### config.mk
export PLATFORM = ihp-sg13g2
export DESIGN_NAME = flght_cmd_seq
export DESIGN_NICKNAME = d
export VERILOG_FILES = /design/src/rtl/flght_cmd_pkg.sv /design/src/rtl/flght_cmd_seq_sat_cntr.sv /design/src/rtl/flght_cmd_seq.sv
export SDC_FILE = /design/constraint.sdc
export NUM_CORES = 1
export LEC_CHECK = 0
export BUFFER_PORTS_ARGS = -buffer_cell sg13g2_buf_2
export CAP_MARGIN = 20
export CORE_ASPECT_RATIO = 0.6
export CORE_MARGIN = 20
export CORE_UTILIZATION = 54
export CTS_CLUSTER_DIAMETER = 150
export DETAILED_ROUTE_END_ITERATION = 7
export MAX_ROUTING_LAYER = Metal4
export PLACE_DENSITY = 0.81
export SYNTH_ARGS = -nofsm -noshare
export SYNTH_HDL_FRONTEND = slang
export SYNTH_SLANG_ARGS = --single-unit
### constraint.sdc
create_clock -name clk -period 1.4 [get_ports clk]
set_input_delay 0.14 -clock clk [delete_from_list [all_inputs] [get_ports clk]]
set_output_delay 0.14 -clock clk [all_outputs]
set_load 0.01 [all_outputs]
### src/rtl/flght_cmd_pkg.sv
// Shared opcodes, response codes and sequencer state for the flight command sequencer.
package flght_cmd_pkg;

  localparam logic [7:0] CMD_SET_PTCH  = 8'h02;
  localparam logic [7:0] CMD_SET_ROLL  = 8'h03;
  localparam logic [7:0] CMD_SET_YAW   = 8'h04;
  localparam logic [7:0] CMD_SET_THRST = 8'h05;
  localparam logic [7:0] CMD_CALIBRATE = 8'h06;
  localparam logic [7:0] CMD_EMER_LAND = 8'h07;
  localparam logic [7:0] CMD_MTRS_OFF  = 8'h08;

  localparam logic [7:0] RESP_ACK = 8'hA5;
  localparam logic [7:0] RESP_NAK = 8'hEE;

  typedef enum logic [1:0] {IDLE, RAMP, CAL} seq_state_e;

  typedef struct packed {
    logic [15:0] ptch;
    logic [15:0] roll;
    logic [15:0] yaw;
    logic [8:0]  thrst;
  } setpt_t;

endpackage

### src/rtl/flght_cmd_seq_sat_cntr.sv
// Saturating up-counter with synchronous clear; full flags the all-ones value.
module sat_cntr #(
  parameter int W = 8
) (
  input  logic         clk,
  input  logic         rst_n,
  input  logic         clr,
  input  logic         en,
  output logic [W-1:0] cnt,
  output logic         full
);

  logic [W-1:0] cnt_q, cnt_d;

  assign full = &cnt_q;
  assign cnt  = cnt_q;

  always_comb begin
    cnt_d = cnt_q;
    if (clr)              cnt_d = '0;
    else if (en && !full) cnt_d = cnt_q + W'(1);
  end

  always_ff @(posedge clk or negedge rst_n) begin
    if (!rst_n) cnt_q <= '0;
    else        cnt_q <= cnt_d;
  end

endmodule

### src/rtl/flght_cmd_seq.sv
// Command sequencer: setpoint registers, spin-up/calibration handshake and
// command-loss landing in front of the flight controller.
module flght_cmd_seq
  import flght_cmd_pkg::*;
#(
  parameter int RAMP_W = 9,
  parameter int TMO_W  = 10
) (
  input  logic        clk,
  input  logic        rst_n,
  input  logic        cmd_rdy,
  input  logic [7:0]  cmd,
  input  logic [15:0] data,
  input  logic        cal_done,
  output logic        clr_cmd_rdy,
  output logic        send_resp,
  output logic [7:0]  resp,
  output logic [15:0] d_ptch,
  output logic [15:0] d_roll,
  output logic [15:0] d_yaw,
  output logic [8:0]  thrst,
  output logic        inertial_cal,
  output logic        strt_cal,
  output logic        motors_off
);

  // One below all-ones: lets registered pulses line up with the counter reaching full.
  localparam logic [RAMP_W-1:0] RAMP_PRE = {{(RAMP_W-1){1'b1}}, 1'b0};
  localparam logic [TMO_W-1:0]  TMO_PRE  = {{(TMO_W-1){1'b1}}, 1'b0};

  seq_state_e  state_q, state_d;
  setpt_t      sp_q, sp_d;
  logic        moff_q, moff_d;
  logic        ical_q, ical_d;
  logic        strt_q, strt_d;
  logic        clr_q, clr_d;
  logic        sresp_q, sresp_d;
  logic [7:0]  resp_q, resp_d;

  logic [RAMP_W-1:0] ramp_cnt;
  logic              ramp_full;
  logic [TMO_W-1:0]  tmo_cnt;
  logic              tmo_full;
  logic              accept, tmo_en, tmo_clr, tmo_fire;

  // The cycle that carries clr_cmd_rdy still sees the old cmd_rdy level.
  assign accept   = (state_q == IDLE) && cmd_rdy && !clr_q;
  assign tmo_en   = (state_q == IDLE) && !cmd_rdy && !tmo_full;
  assign tmo_clr  = accept || (state_q != IDLE);
  assign tmo_fire = tmo_en && (tmo_cnt == TMO_PRE);

  sat_cntr #(.W(RAMP_W)) u_ramp_cntr (
    .clk   (clk),
    .rst_n (rst_n),
    .clr   (state_q != RAMP),
    .en    (state_q == RAMP),
    .cnt   (ramp_cnt),
    .full  (ramp_full)
  );

  sat_cntr #(.W(TMO_W)) u_tmo_cntr (
    .clk   (clk),
    .rst_n (rst_n),
    .clr   (tmo_clr),
    .en    (tmo_en),
    .cnt   (tmo_cnt),
    .full  (tmo_full)
  );

  always_comb begin
    state_d = state_q;
    sp_d    = sp_q;
    moff_d  = moff_q;
    ical_d  = ical_q;
    strt_d  = 1'b0;
    clr_d   = 1'b0;
    sresp_d = 1'b0;
    resp_d  = '0;
    case (state_q)
      IDLE: begin
        if (accept) begin
          clr_d   = 1'b1;
          sresp_d = 1'b1;
          resp_d  = RESP_ACK;
          case (cmd)
            CMD_SET_PTCH:  sp_d.ptch  = data;
            CMD_SET_ROLL:  sp_d.roll  = data;
            CMD_SET_YAW:   sp_d.yaw   = data;
            CMD_SET_THRST: sp_d.thrst = data[8:0];
            CMD_CALIBRATE: begin
              // Acknowledged only once calibration completes.
              sresp_d = 1'b0;
              resp_d  = '0;
              moff_d  = 1'b0;
              ical_d  = 1'b1;
              state_d = RAMP;
            end
            CMD_EMER_LAND: sp_d = '0;
            CMD_MTRS_OFF: begin
              moff_d     = 1'b1;
              sp_d.thrst = '0;
            end
            default: resp_d = RESP_NAK;
          endcase
        end else if (tmo_fire) begin
          sp_d = '0;
        end
      end
      RAMP: begin
        strt_d = (ramp_cnt == RAMP_PRE);
        if (ramp_full) state_d = CAL;
      end
      CAL: begin
        if (cal_done) begin
          ical_d  = 1'b0;
          sresp_d = 1'b1;
          resp_d  = RESP_ACK;
          state_d = IDLE;
        end
      end
      default: state_d = IDLE;
    endcase
  end

  always_ff @(posedge clk or negedge rst_n) begin
    if (!rst_n) begin
      state_q <= IDLE;
      sp_q    <= '0;
      moff_q  <= 1'b1;
      ical_q  <= 1'b0;
      strt_q  <= 1'b0;
      clr_q   <= 1'b0;
      sresp_q <= 1'b0;
      resp_q  <= '0;
    end else begin
      state_q <= state_d;
      sp_q    <= sp_d;
      moff_q  <= moff_d;
      ical_q  <= ical_d;
      strt_q  <= strt_d;
      clr_q   <= clr_d;
      sresp_q <= sresp_d;
      resp_q  <= resp_d;
    end
  end

  assign clr_cmd_rdy  = clr_q;
  assign send_resp    = sresp_q;
  assign resp         = resp_q;
  assign d_ptch       = sp_q.ptch;
  assign d_roll       = sp_q.roll;
  assign d_yaw        = sp_q.yaw;
  assign thrst        = sp_q.thrst;
  assign inertial_cal = ical_q;
  assign strt_cal     = strt_q;
  assign motors_off   = moff_q;

endmodule

# == Word level (Yosys, flattened, before mapping) ==
# Index checks and enable logic that the tools add are counted.
# totals
word_cells,96
input_bits,28
reg_bits,91
# classes
eq_ne,20
mux,31
n_reduce_logical,30
n_addsub,2
# op_table
op,n
$mux W57,2
$pmux W16 S2,3
$eq A8 B3 Y1 const B,4
$pmux W8 S2,2
$mux W10,2
$mux W9,2
$pmux W9 S2,1
$eq A8 B2 Y1 const B,2
$mux W8,2
$reduce_and A3 Y1,5
$reduce_bool A2 Y1,6
$add A10 B1 Y10 const B,1
$eq A10 B10 Y1 const B,1
$reduce_and A10 Y1,1
$add A9 B1 Y9 const B,1
$eq A9 B9 Y1 const B,1
$mux W1,9
$ne A3 B1 Y1 const B,3
$reduce_and A9 Y1,1
$eq A8 B4 Y1 const B,1
$mux W2,4
$reduce_and A4 Y1,2
$logic_and A1 B1 Y1,7
$ne A2 B2 Y1 const B,3
11 further kinds,17

# == Depth between registers and ports, before layout ==
# Gate-level depths: netlist (run 1).
# logic_depth
depth_word,6
mapped_depth,8
depth_no_buf,4

# == Modules after synthesis ==
# From an unflattened synthesis (run 1), not the netlist that was laid out.
# unflattened
hier_cells,413
hier_area_um2,7527.8
# by_module_without_submodules
module,cells_per_inst,seq_area_each_um2,area_each_um2,instances
flght_cmd_seq,305,3233.3,5700.7,1
sat_cntr (u_tmo_cntr),59,489.9,968.9,1
sat_cntr (u_ramp_cntr),49,440.9,858.2,1

# == Worst setup path before layout (run 1) ==
# OpenSTA, ideal clock, no wires.
# synth_path
path_kind,register -> register
startpoint,reg state_q[0]
endpoint,reg u_tmo_cntr.cnt_q[8] (netlist: u_tmo_cntr.cnt[8])
setup_time_ns,0.138
stages_incl_launch_ff,7
t_arrival_ns,0.991
required_ns,1.262
synth_period_minus_slack_ns,1.129
slack_ns,0.271
path_cell_list,dfrbpq_1 -> buf_8 -> or2_1 -> buf_4 -> nor4_2 -> nand4_1 -> a221oi_1
# synth_between
elab_chain_cells,5
elab_cells_between_ends,10
cone_classes,mux: 1; reduce/logical: 9
# synth_rtl
element,line_no,text
from (decl),flght_cmd_seq.sv:31,"seq_state_e state_q, state_d;"
from (signal assigned),flght_cmd_seq.sv:136,state_q <= state_d;
$logic_not A2 Y1,"flght_cmd_seq.sv:47, flght_cmd_seq.sv:48",
$logic_and A1 B1 Y1 (on tied branches) (2 in a row),"flght_cmd_seq.sv:47, flght_cmd_seq.sv:48",
$logic_or A1 B1 Y1 or $logic_and A1 B1 Y1 (tied branches),"flght_cmd_seq.sv:49, flght_cmd_seq_sat_cntr.sv:21",
$mux W10 or $reduce_bool A2 Y1 (tied branches),-,
to (signal assigned),flght_cmd_seq_sat_cntr.sv:26,else cnt_q <= cnt_d;
to (decl),flght_cmd_seq_sat_cntr.sv:13,"logic [W-1:0] cnt_q, cnt_d;"
# Several ways; a longest one is shown, not always the timed one.
# A chain may end at the register's enable or synchronous reset.

# == Worst setup path after layout (run 1) ==
# layout_path
startpoint,reg state_q[0]
endpoint,"reg sp_q, in the netlist d_yaw[11]"
# layout_between
elab_chain_cells,6
elab_cells_between_ends,10
cone_classes,eq/ne: 1; mux: 1; reduce/logical: 8
# layout_rtl
element,line_no,text
$logic_not A2 Y1 (*),"flght_cmd_seq.sv:47, flght_cmd_seq.sv:48, flght_cmd_seq.sv:79",
$logic_and A1 B1 Y1 (2 in a row),flght_cmd_seq.sv:48,assign tmo_en = (state_q == IDLE) && !cmd_rdy && !tmo_full;
$logic_and A1 B1 Y1,flght_cmd_seq.sv:50,assign tmo_fire = tmo_en && (tmo_cnt == TMO_PRE);
$reduce_bool A2 Y1 (no line),-,
$reduce_and A3 Y1 (no line),-,
to (signal assigned),flght_cmd_seq.sv:137,sp_q <= sp_d;
to (decl),flght_cmd_seq.sv:32,"setpt_t sp_q, sp_d;"
# Mark *: on every way between the ends. The rest lies on a longest branch, timed or not.

==> results of run 1 <==
worst max-delay path, cell delays in order, from the launching register on:
cell and delay [ps]:
dfrbpq_1 180, or2_1 120, buf_1 170, nor4_1 260
a22oi_1 170, buf_1 170, a21o_1 140
sequential cells by signal (all words and copies together) (netlist names):
register / cells
clr_cmd_rdy: 1
state_q: 2
inertial_cal: 1
d_yaw: 16
resp: 3
d_ptch: 16
motors_off: 1
u_ramp_cntr.cnt: 9
u_tmo_cntr.cnt: 10
strt_cal: 1
d_roll: 16
thrst: 9
cell usage after synthesis:
cell type | count | area, um^2
nand4_1 | 4 | 43.5
inv_1 | 30 | 163
or2_1 | 2 | 18.1
a221oi_1 | 3 | 43.5
and2_1 | 1 | 9.07
a21o_1 | 60 | 762
and3_1 | 43 | 546
nand3_1 | 8 | 72.6
or3_1 | 3 | 38.1
nor2_1 | 16 | 116
buf_2 | 7 | 63.5
buf_4 | 4 | 58.1
xnor2_1 | 1 | 14.5
nor2_2 | 1 | 10.9
nor2b_1 | 4 | 36.3
nand2_1 | 8 | 58.1
nor4_2 | 1 | 21.8
tielo | 1 | 7.26
o21ai_1 | 7 | 63.5
and4_1 | 4 | 58.1
xor2_1 | 1 | 14.5
or4_1 | 1 | 14.5
dfrbpq_1 | 85 | 4160
a21oi_1 | 18 | 163
nand2b_1 | 10 | 90.7
nor3_2 | 5 | 81.6
mux2_1 | 3 | 54.4
nor4_1 | 21 | 229
buf_1 | 18 | 131
buf_8 | 1 | 23.6
nor3_1 | 12 | 109
a22oi_1 | 5 | 54.2
nand3b_1 | 3 | 38.1
path summary, 6_finish.rpt:
path                       startpoint           endpoint  cells after the start
max                        state_q[0]          d_yaw[11]                      6
min                           cmd_rdy  u_tmo_cntr.cnt[0]                      2
max reg2reg                state_q[0]          d_yaw[11]                      6
min reg2reg                d_roll[12]         d_roll[12]                      1
max in group asynchronous       rst_n          d_ptch[9]                      3
min in group asynchronous       rst_n           d_yaw[1]                      1
power breakdown:
part,switching (mW),internal [mW]
Clock,0.774,1.73
Combinational,0.191,0.136
Sequential,0.0403,3.41
Total,1.01,5.27
cell type report:
class	count	area share [%]
clock buffer	17	8.11
inverter	30	1.77
tie	1	0.0786
multi-input combinational	245	30.0
sequential	85	45.1
clock inverter	11	0.648
timing repair buffer	157	14.3
layer usage:
metal / up-vias / wire length (um) / share of wire [%] / GRT usage (%)
Metal5: - / 0 / 0 / -
Metal4: 0 / 331 / 2.0 / 0
Metal3: 74 / 7830 / 47 / 15.2
Metal2: 1659 / 8370 / 51 / 21.0
Metal1: 1757 / - / - / -
kinds of logic (layout without fill, tap and decap cells):
kind of cell	Yosys count	after routing	share of synthesized area (%)
AO/OA/AOI/OAI	93	93	14.7
AND/OR/NAND/NOR	147	147	21.6
multiplexers	3	3	0.738
buffers and inverters	60	215	5.96
flip-flops	85	85	56.5
other	1	1	0.0985
XOR/XNOR	2	2	0.394
cells in the final DEF (no fill, tap or decap), types with 4 or more instances in the layout:
| cell | instances |
|---|---|
| nor4_1 | 21 |
| nand4_1 | 4 |
| o21ai_1 | 7 |
| buf_2 | 102 |
| buf_16 | 16 |
| inv_1 | 41 |
| a22oi_1 | 5 |
| nor3_1 | 12 |
| and4_1 | 4 |
| buf_1 | 55 |
| and3_1 | 43 |
| dfrbpq_1 | 85 |
| a21oi_1 | 18 |
| nand2b_1 | 9 |
| nand3_1 | 8 |
| nor2_1 | 16 |
| nor2b_1 | 4 |
| nor3_2 | 5 |
| a21o_1 | 60 |
| nand2_1 | 8 |
what timing repair did:
item                       CTS  global route
resized for setup            0             1
hold endpoints to repair     0             0
setup endpoints to repair    0             1
==> flow_summary_export.csv, run 1 <==
group,metric,value,unit
synth,seq_area_frac_synth,56.5,%
power,p_total,6.28,mW
clocking,htreeDepth,4,
synth,synth.avg_cell_area,18.9,um^2
floorplan,start_util,56.4,%
synth,syn-instance-count,391,
clocking,clockBufferDepth,2,
placement,numPortBuffers,96,
flow_run,max-cap-violations,0,
timing,whs,41.1,ps
floorplan,tapCellCount,0,
setup_path,path_class,"register to register",
clocking,cts_hold_buf,0,
setup_path,critPathArrivalTime,1500,ps
clocking,postCtsSetupBuffers,0,
placement,dp_hpwl,12800,um
global_routing,grt_pass1_wl,25200,um
min_path,hp-class,"input port to register",
cells_and_area,antennaDiodeCount,0,
floorplan,die_w,191,um
synth,ys_ff_latch,85,
routing,drt-initial-drc-count,213,
cells_and_area,nets,565,
clocking,clkLatencyLatePin,290,ps
run_status,outcome,"complete, but fails checks",
setup_path,cp.required,1580,ps
timing,report.final.setup_viol,0,
floorplan,die_h,131,um
cells_and_area,drive_above_1_share,23.3,%
routing,routed_wl,16500,um
run_status,violations,"max-fanout violations",
power,leakage,307,nW
routing,routedWlPerCell,30.3,um
routing,drtAntennaViolNets,0,
clocking,numClockSinks,85,
placement,dpl-instance-area,8420,um^2
clocking,cts-root-buf,"buf_8",
timing,clock_skew,6.54,ps
floorplan,dieArea,24900,um^2
routing,num_vias,3490,
clocking,clkTransAtPathRegs,30,ps
synth,syn_nets,419,
timing,maxSlewViolCount,0,
global_routing,antenna_found_initial,0,
clocking,cts_tree,"done",
routing,remaining_drc_errors,0,
timing,tightest_slew,300,ps
cells_and_area,syn2layout_area_growth,25.3,%
timing,slew_headroom,88.0,%
cells_and_area,final_cells,546,
cells_and_area,design_area,9240,um^2
placement,place_inst,518,
cells_and_area,seq_area,4160,um^2
setup_path,rrSetupSlack,70,ps
global_routing,gr-total-overflow,0,
timing,setup_tns,0,ps
placement,gp_congestion,0.660,
cells_and_area,multiInputGateArea,2770,um^2
global_routing,grt_pass1_vias,3655,
power,ir_worst_vdd,8.47,mV
timing,drv_fanout,1,
synth,synth_area,7370,um^2
timing,final_hold_viol_count,0,
timing,rsz0062_at_grt,"false",
setup_path,worst_setup_path_end_kind,"register",
power,power.density,680,nW/um^2
routing,dr.pass1.iters,4,
cells_and_area,post-route-util,70.7,%
timing,fin_crit,1330,ps
cells_and_area,n_fill_cell,578,
routing,via_per_inst,6.39,
floorplan,row_count,23,
global_routing,grt_use_total,12.3,%
timing,fin_crit_sh,94.7,%
synth,yosysWarnings,1,
clocking,numCtsBuffers,17,
synth,synth.distinct_cells,33,
timing,max_freq,754,MHz
setup_path,start_kind,"register",
floorplan,core,13100,um^2
timing,layout_setup_ws,73.9,ps
floorplan,ioPinCount,98,
placement,place_ws,37.3,ps
global_routing,grt_max_degree,17,
setup_path,crit_fanout,8,
Note: power is estimated with default switching activity, not from simulation.
==> inputs of run 2 (changes only) <==
--- a/config.mk
+++ b/config.mk
@@ -14,6 +14,7 @@
 export DETAILED_ROUTE_END_ITERATION = 7
 export MAX_ROUTING_LAYER = Metal4
 export PLACE_DENSITY = 0.81
+export REMOVE_ABC_BUFFERS = 1
 export SYNTH_ARGS = -nofsm -noshare
 export SYNTH_HDL_FRONTEND = slang
 export SYNTH_SLANG_ARGS = --single-unit
==> run 2 against run 1 <==
Effect of this change:
- the flow still finishes with violations (max-fanout violations)
- die area unchanged
- first-iteration DRC count decreased by 5.2%
- worst hold slack improved by 8.5 ps
- flip-flop and latch count unchanged
- global-route usage increased by 0.081 points
- via count increased by 0.54%
- utilization increased by 0.17 points
- non-clock buffer count decreased by 3
- sequential share of layout area decreased by 0.11 points
- clock power about the same
- sequential power about the same
- critical path type unchanged
- highest routed layer unchanged
==> flow_summary_export.csv, run 2 (synthesis gave the netlist of run 1 again) <==
group,metric,value,unit
run_status,outcome,"complete, but fails checks",
run_status,violations,"max-fanout violations",
floorplan,core,13100,um^2
floorplan,tapCellCount,0,
clocking,clockBufferDepth,2,
floorplan,die_h,131,um
power,power.density,677,nW/um^2
setup_path,critPathArrivalTime,1530,ps
clocking,clkTransAtPathRegs,30,ps
cells_and_area,nets,562,
timing,max_freq,737,MHz
routing,via_per_inst,6.46,
power,p_seq_share,55.0,%
placement,gp_congestion,0.676,
timing,fin_crit,1360,ps
routing,drtAntennaViolNets,0,
floorplan,dieArea,24900,um^2
routing,drt-initial-drc-count,202,
floorplan,ioPinCount,98,
power,leakage,308,nW
timing,report.final.setup_viol,0,
setup_path,cp.required,1580,ps
cells_and_area,syn2layout_area_growth,25.6,%
cells_and_area,antennaDiodeCount,0,
power,p_switching,0.995,mW
global_routing,antenna_found_initial,0,
placement,place_inst,510,
clocking,numCtsBuffers,17,
floorplan,row_count,23,
clocking,clkLatencyLatePin,300,ps
clocking,numClockSinks,85,
placement,numPortBuffers,96,
min_path,hp-class,"input port to register",
global_routing,grt_use_total,12.4,%
power,clkPwrFrac,39.9,%
cells_and_area,n_fill_cell,564,
routing,routedWlPerCell,30.8,um
clocking,cts_tree,"done",
timing,maxSlewViolCount,0,
min_path,whs_path_depth,2,
global_routing,grt_max_degree,17,
global_routing,grt_pass1_wl,25400,um
power,p_total,6.27,mW
clocking,htreeDepth,4,
global_routing,gr-total-overflow,0,
power,ir_worst_vdd,10.4,mV
setup_path,crit_fanout,8,
routing,dr.pass1.iters,4,
floorplan,die_w,191,um
setup_path,path_class,"register to register",
setup_path,r2r_start,"state_q[1]",
flow_run,max-cap-violations,0,
timing,clock_skew,5.27,ps
power,combPwrFrac,5.1,%
timing,fin_crit_sh,97.0,%
floorplan,start_util,56.4,%
clocking,cts_hold_buf,0,
min_path,min_from,"cmd_rdy",
routing,num_vias,3509,
setup_path,start_kind,"register",
cells_and_area,final_cell_mix,"buf_2, dfrbpq_1, a21o_1, buf_1, and3_1",
timing,tightest_slew,320,ps
setup_path,r2r-end,"thrst[0]",
power,internal_power,5.27,mW
routing,remaining_drc_errors,0,
timing,slew_headroom,87.2,%
timing,final_hold_viol_count,0,
setup_path,rrSetupSlack,40,ps
cells_and_area,final_common_cell,"buf_2",
routing,routed_wl,16700,um
clocking,cts-root-buf,"buf_8",
placement,dp_hpwl,12800,um
global_routing,grt_pass1_vias,3619,
cells_and_area,drive_above_1_share,24.7,%
setup_path,worst_setup_path_end_kind,"register",
timing,drv_fanout,1,
power,switching_share,15.9,%
cells_and_area,final_cells,543,
min_path,min_to,"u_tmo_cntr.cnt[0]",
timing,setup_tns,0,ps
setup_path,ff2ff_path_depth,6,
## run 2: routing by layer
layer / wire [um] / up-vias / track usage (%)
Metal2: 8610 / 1665 / 21.5
Metal4: 526 / 0 / 0.125
Metal3: 7610 / 97 / 14.9
Metal1: - / 1747 / -
Metal5: 0 / - / -
## run 2: how the worst max path moves through the flow
stage / start / to / slack (ps) / cells after the start
finish: state_q[1] / thrst[0] / 40 / 6
global route: state_q[1] / thrst[2] / -10 / 6
CTS: state_q[1] / d_yaw[7] / 3 / 6
detailed placement: state_q[1] / d_yaw[7] / 10 / 6
global placement: state_q[1] / d_ptch[8] / 90 / 6
floorplan: clr_cmd_rdy / thrst[0] / 120 / 4
## run 2: area by class of cell
cell class,instances,area (um^2),share of cell area [%]
multi-input cells,245,2780,30.0
inverters,30,163,1.76
clock buffers,17,749,8.09
repair buffers,154,1330,14.4
tie cells,1,7.26,0.0784
clock inverters,11,59.9,0.647
flip-flops and latches,85,4160,45.0
## run 2: critical path: stages, from the launching register on
cell      delay (ps)
dfrbpq_1         230
or2_1            190
buf_1            170
nor3_2           190
a22oi_1          130
buf_1            180
a21o_1           150
## run 2: through the flow
step	cell area, um^2	hold WS [ps]	worst slack [ps]	util, %
6_report	9260	49.6	42.4	70.9
4_1_cts	9190	37.0	2.89	70.4
2_1_floorplan	7100	227	115	-
3_3_place_gp	8380	292	85.3	64.2
3_5_place_dp	8380	301	9.70	64.2
5_1_grt	9260	42.6	-14.0	70.9
## run 2: repair_timing
item                       4_1_cts  5_1_grt
resized for setup                0        7
setup buffers                    0        5
setup endpoints to repair        0       38
## run 2: power groups by stage
stage                     Clock (mW)  Sequential (mW)  Combinational (mW)
after floorplan                    0             3.49               0.103
after global placement             0             3.47               0.304
after detailed placement           0             3.48               0.315
after CTS                       2.53             3.45               0.319
after global routing            2.61             3.45               0.351
final                           2.50             3.45               0.320
==> inputs of run 3 (changes only) <==
--- a/config.mk
+++ b/config.mk
@@ -15,6 +15,7 @@
 export MAX_ROUTING_LAYER = Metal4
 export PLACE_DENSITY = 0.81
 export REMOVE_ABC_BUFFERS = 1
+export SETUP_SLACK_MARGIN = 0.05
 export SYNTH_ARGS = -nofsm -noshare
 export SYNTH_HDL_FRONTEND = slang
 export SYNTH_SLANG_ARGS = --single-unit
==> run 3 against run 2 <==
Effect of this change:
- the run still ends with max-fanout violations unresolved
- sequential share of layout area down 0.16 points
- critical endpoint unchanged
- count of clock-buffer cells in the layout unchanged
- clock skew about the same
- first-iteration DRC count up 22%
- cell area up 0.35%
- sequential power about the same
- worst setup slack better by 50 ps
==> flow_summary_export.csv, run 3 (synthesis gave the netlist of run 1 again) <==
group,metric,value,unit
run_status,outcome,"complete, but fails checks",
run_status,violations,"max-fanout violations",
routing,drt-metal2-wl,8520,um
global_routing,grt_use_total,12.5,%
clocking,cts_tree,"done",
timing,report.final.setup_viol,0,
floorplan,die_h,131,um
clocking,clkTransAtPathRegs,30,ps
cells_and_area,antennaDiodeCount,0,
cells_and_area,nets,566,
power,power.density,675,nW/um^2
cells_and_area,drive_above_1_share,24.9,%
routing,remaining_drc_errors,0,
setup_path,r2r-end,"thrst[0]",
setup_path,critPathArrivalTime,1480,ps
floorplan,ioPinCount,98,
placement,dpl-instance-area,8380,um^2
routing,drt-initial-drc-count,246,
global_routing,grt_pass1_vias,3636,
routing,routedWlPerCell,30.7,um
min_path,whs_path_depth,2,
setup_path,critical_path.top_delay_family,"simple AND/OR/NAND/NOR gates",
floorplan,die_w,191,um
cells_and_area,final_cells,547,
timing,fin_crit,1310,ps
setup_path,path_depth,6,
min_path,min_to,"u_tmo_cntr.cnt[0]",
global_routing,grt_max_degree,17,
setup_path,ff2ff_path_depth,6,
placement,gp_congestion,0.676,
timing,clock_skew,5.60,ps
setup_path,path_buf_inv,2,
timing,fin_crit_sh,93.4,%
cells_and_area,post-route-util,71.1,%
clocking,htreeDepth,4,
floorplan,dieArea,24900,um^2
timing,tightest_slew,326,ps
timing,slew_headroom,87.0,%
clocking,numClockSinks,85,
power,leakage,306,nW
min_path,min_from,"cmd_rdy",
min_path,hp-class,"input port to register",
timing,max_freq,765,MHz
routing,drtAntennaViolNets,0,
clocking,numCtsBuffers,17,
timing,maxSlewViolCount,0,
cells_and_area,final_common_cell,"buf_2",
routing,dr_wl_metal4,603,um
cells_and_area,final_cell_mix,"buf_2, dfrbpq_1, a21o_1, buf_1, and3_1",
routing,via_per_inst,6.46,
floorplan,core,13100,um^2
setup_path,crit_fanout,8,
power,p_total,6.27,mW
global_routing,antenna_found_initial,0,
routing,route.metal3.wl,7650,um
setup_path,cp.required,1580,ps
setup_path,slowest_delay,230,ps
placement,numPortBuffers,96,
placement,place_inst,510,
timing,setup_tns,0,ps
setup_path,rrSetupSlack,90,ps
setup_path,worstPathCellList,"or2_2 -> buf_2 -> nor3_2 -> a22oi_1 -> buf_1 -> a21o_1",
routing,routed_wl,16800,um
placement,dp_hpwl,12800,um
setup_path,slowest_stage,"dfrbpq_1",
clocking,clkLatencyLatePin,300,ps
timing,rsz0062_at_grt,"false",
setup_path,start_kind,"register",
timing,drv_fanout,1,
clocking,cts_hold_buf,0,
timing,final_hold_viol_count,0,
setup_path,path_class,"register to register",
setup_path,r2r_start,"state_q[1]",
setup_path,crit_start,"state_q[1]",
floorplan,start_util,56.4,%
cells_and_area,syn2layout_area_growth,26.0,%
setup_path,worst_setup_path_end_kind,"register",
clocking,clockBufferDepth,2,
clocking,cts-root-buf,"buf_8",
global_routing,grt_pass1_wl,25500,um
cells_and_area,design_area,9290,um^2
floorplan,row_count,23,
power,ir_worst_vdd,11.4,mV
global_routing,gr-total-overflow,0,
flow_run,max-cap-violations,0,
floorplan,tapCellCount,0,
routing,dr.pass1.iters,4,
routing,num_vias,3535,
[run 3: repair_timing]
action / CTS / global route
pin swaps: 2 / 5
setup buffers: 2 / 7
resized for setup: 2 / 7
setup endpoints to repair: 26 / 53
[run 3: report_power, final]
| group | switching, mW | internal (mW) |
|---|---|---|
| Clock | 0.766 | 1.73 |
| Sequential | 0.0391 | 3.41 |
| Combinational | 0.186 | 0.135 |
[run 3: layout make-up]
| class | count | area, um^2 |
|---|---|---|
| clock buffers | 17 | 749 |
| tie cells | 1 | 7.26 |
| multi-input cells | 245 | 2780 |
| clock inverters | 11 | 59.9 |
| repair buffers | 158 | 1360 |
| flip-flops and latches | 85 | 4160 |
| inverters | 30 | 163 |
| fillers | 560 | 3770 |
[run 3: per-stage QoR]
| stage | worst slack, ps | hold WS, ps |
|---|---|---|
| after floorplan | 115 | 227 |
| after global placement | 85.3 | 292 |
| after detailed placement | 9.70 | 301 |
| after CTS | 50.6 | 37.0 |
| after global routing | 31.0 | 39.4 |
| final | 92.9 | 45.0 |
[run 3: layer usage]
metal	share of wire (%)	track usage [%]	vias up
Metal5	0	-	-
Metal4	3.6	0.125	0
Metal3	46	15.0	100
Metal2	51	21.4	1676
Metal1	-	-	1759
[run 3: worst max-delay path by stage]
stage | end | slack [ps]
after detailed placement | d_yaw[7] | 10
after global routing | thrst[0] | 30
final | thrst[0] | 90
after global placement | d_ptch[8] | 90
after CTS | d_yaw[7] | 50
after floorplan | thrst[0] | 120
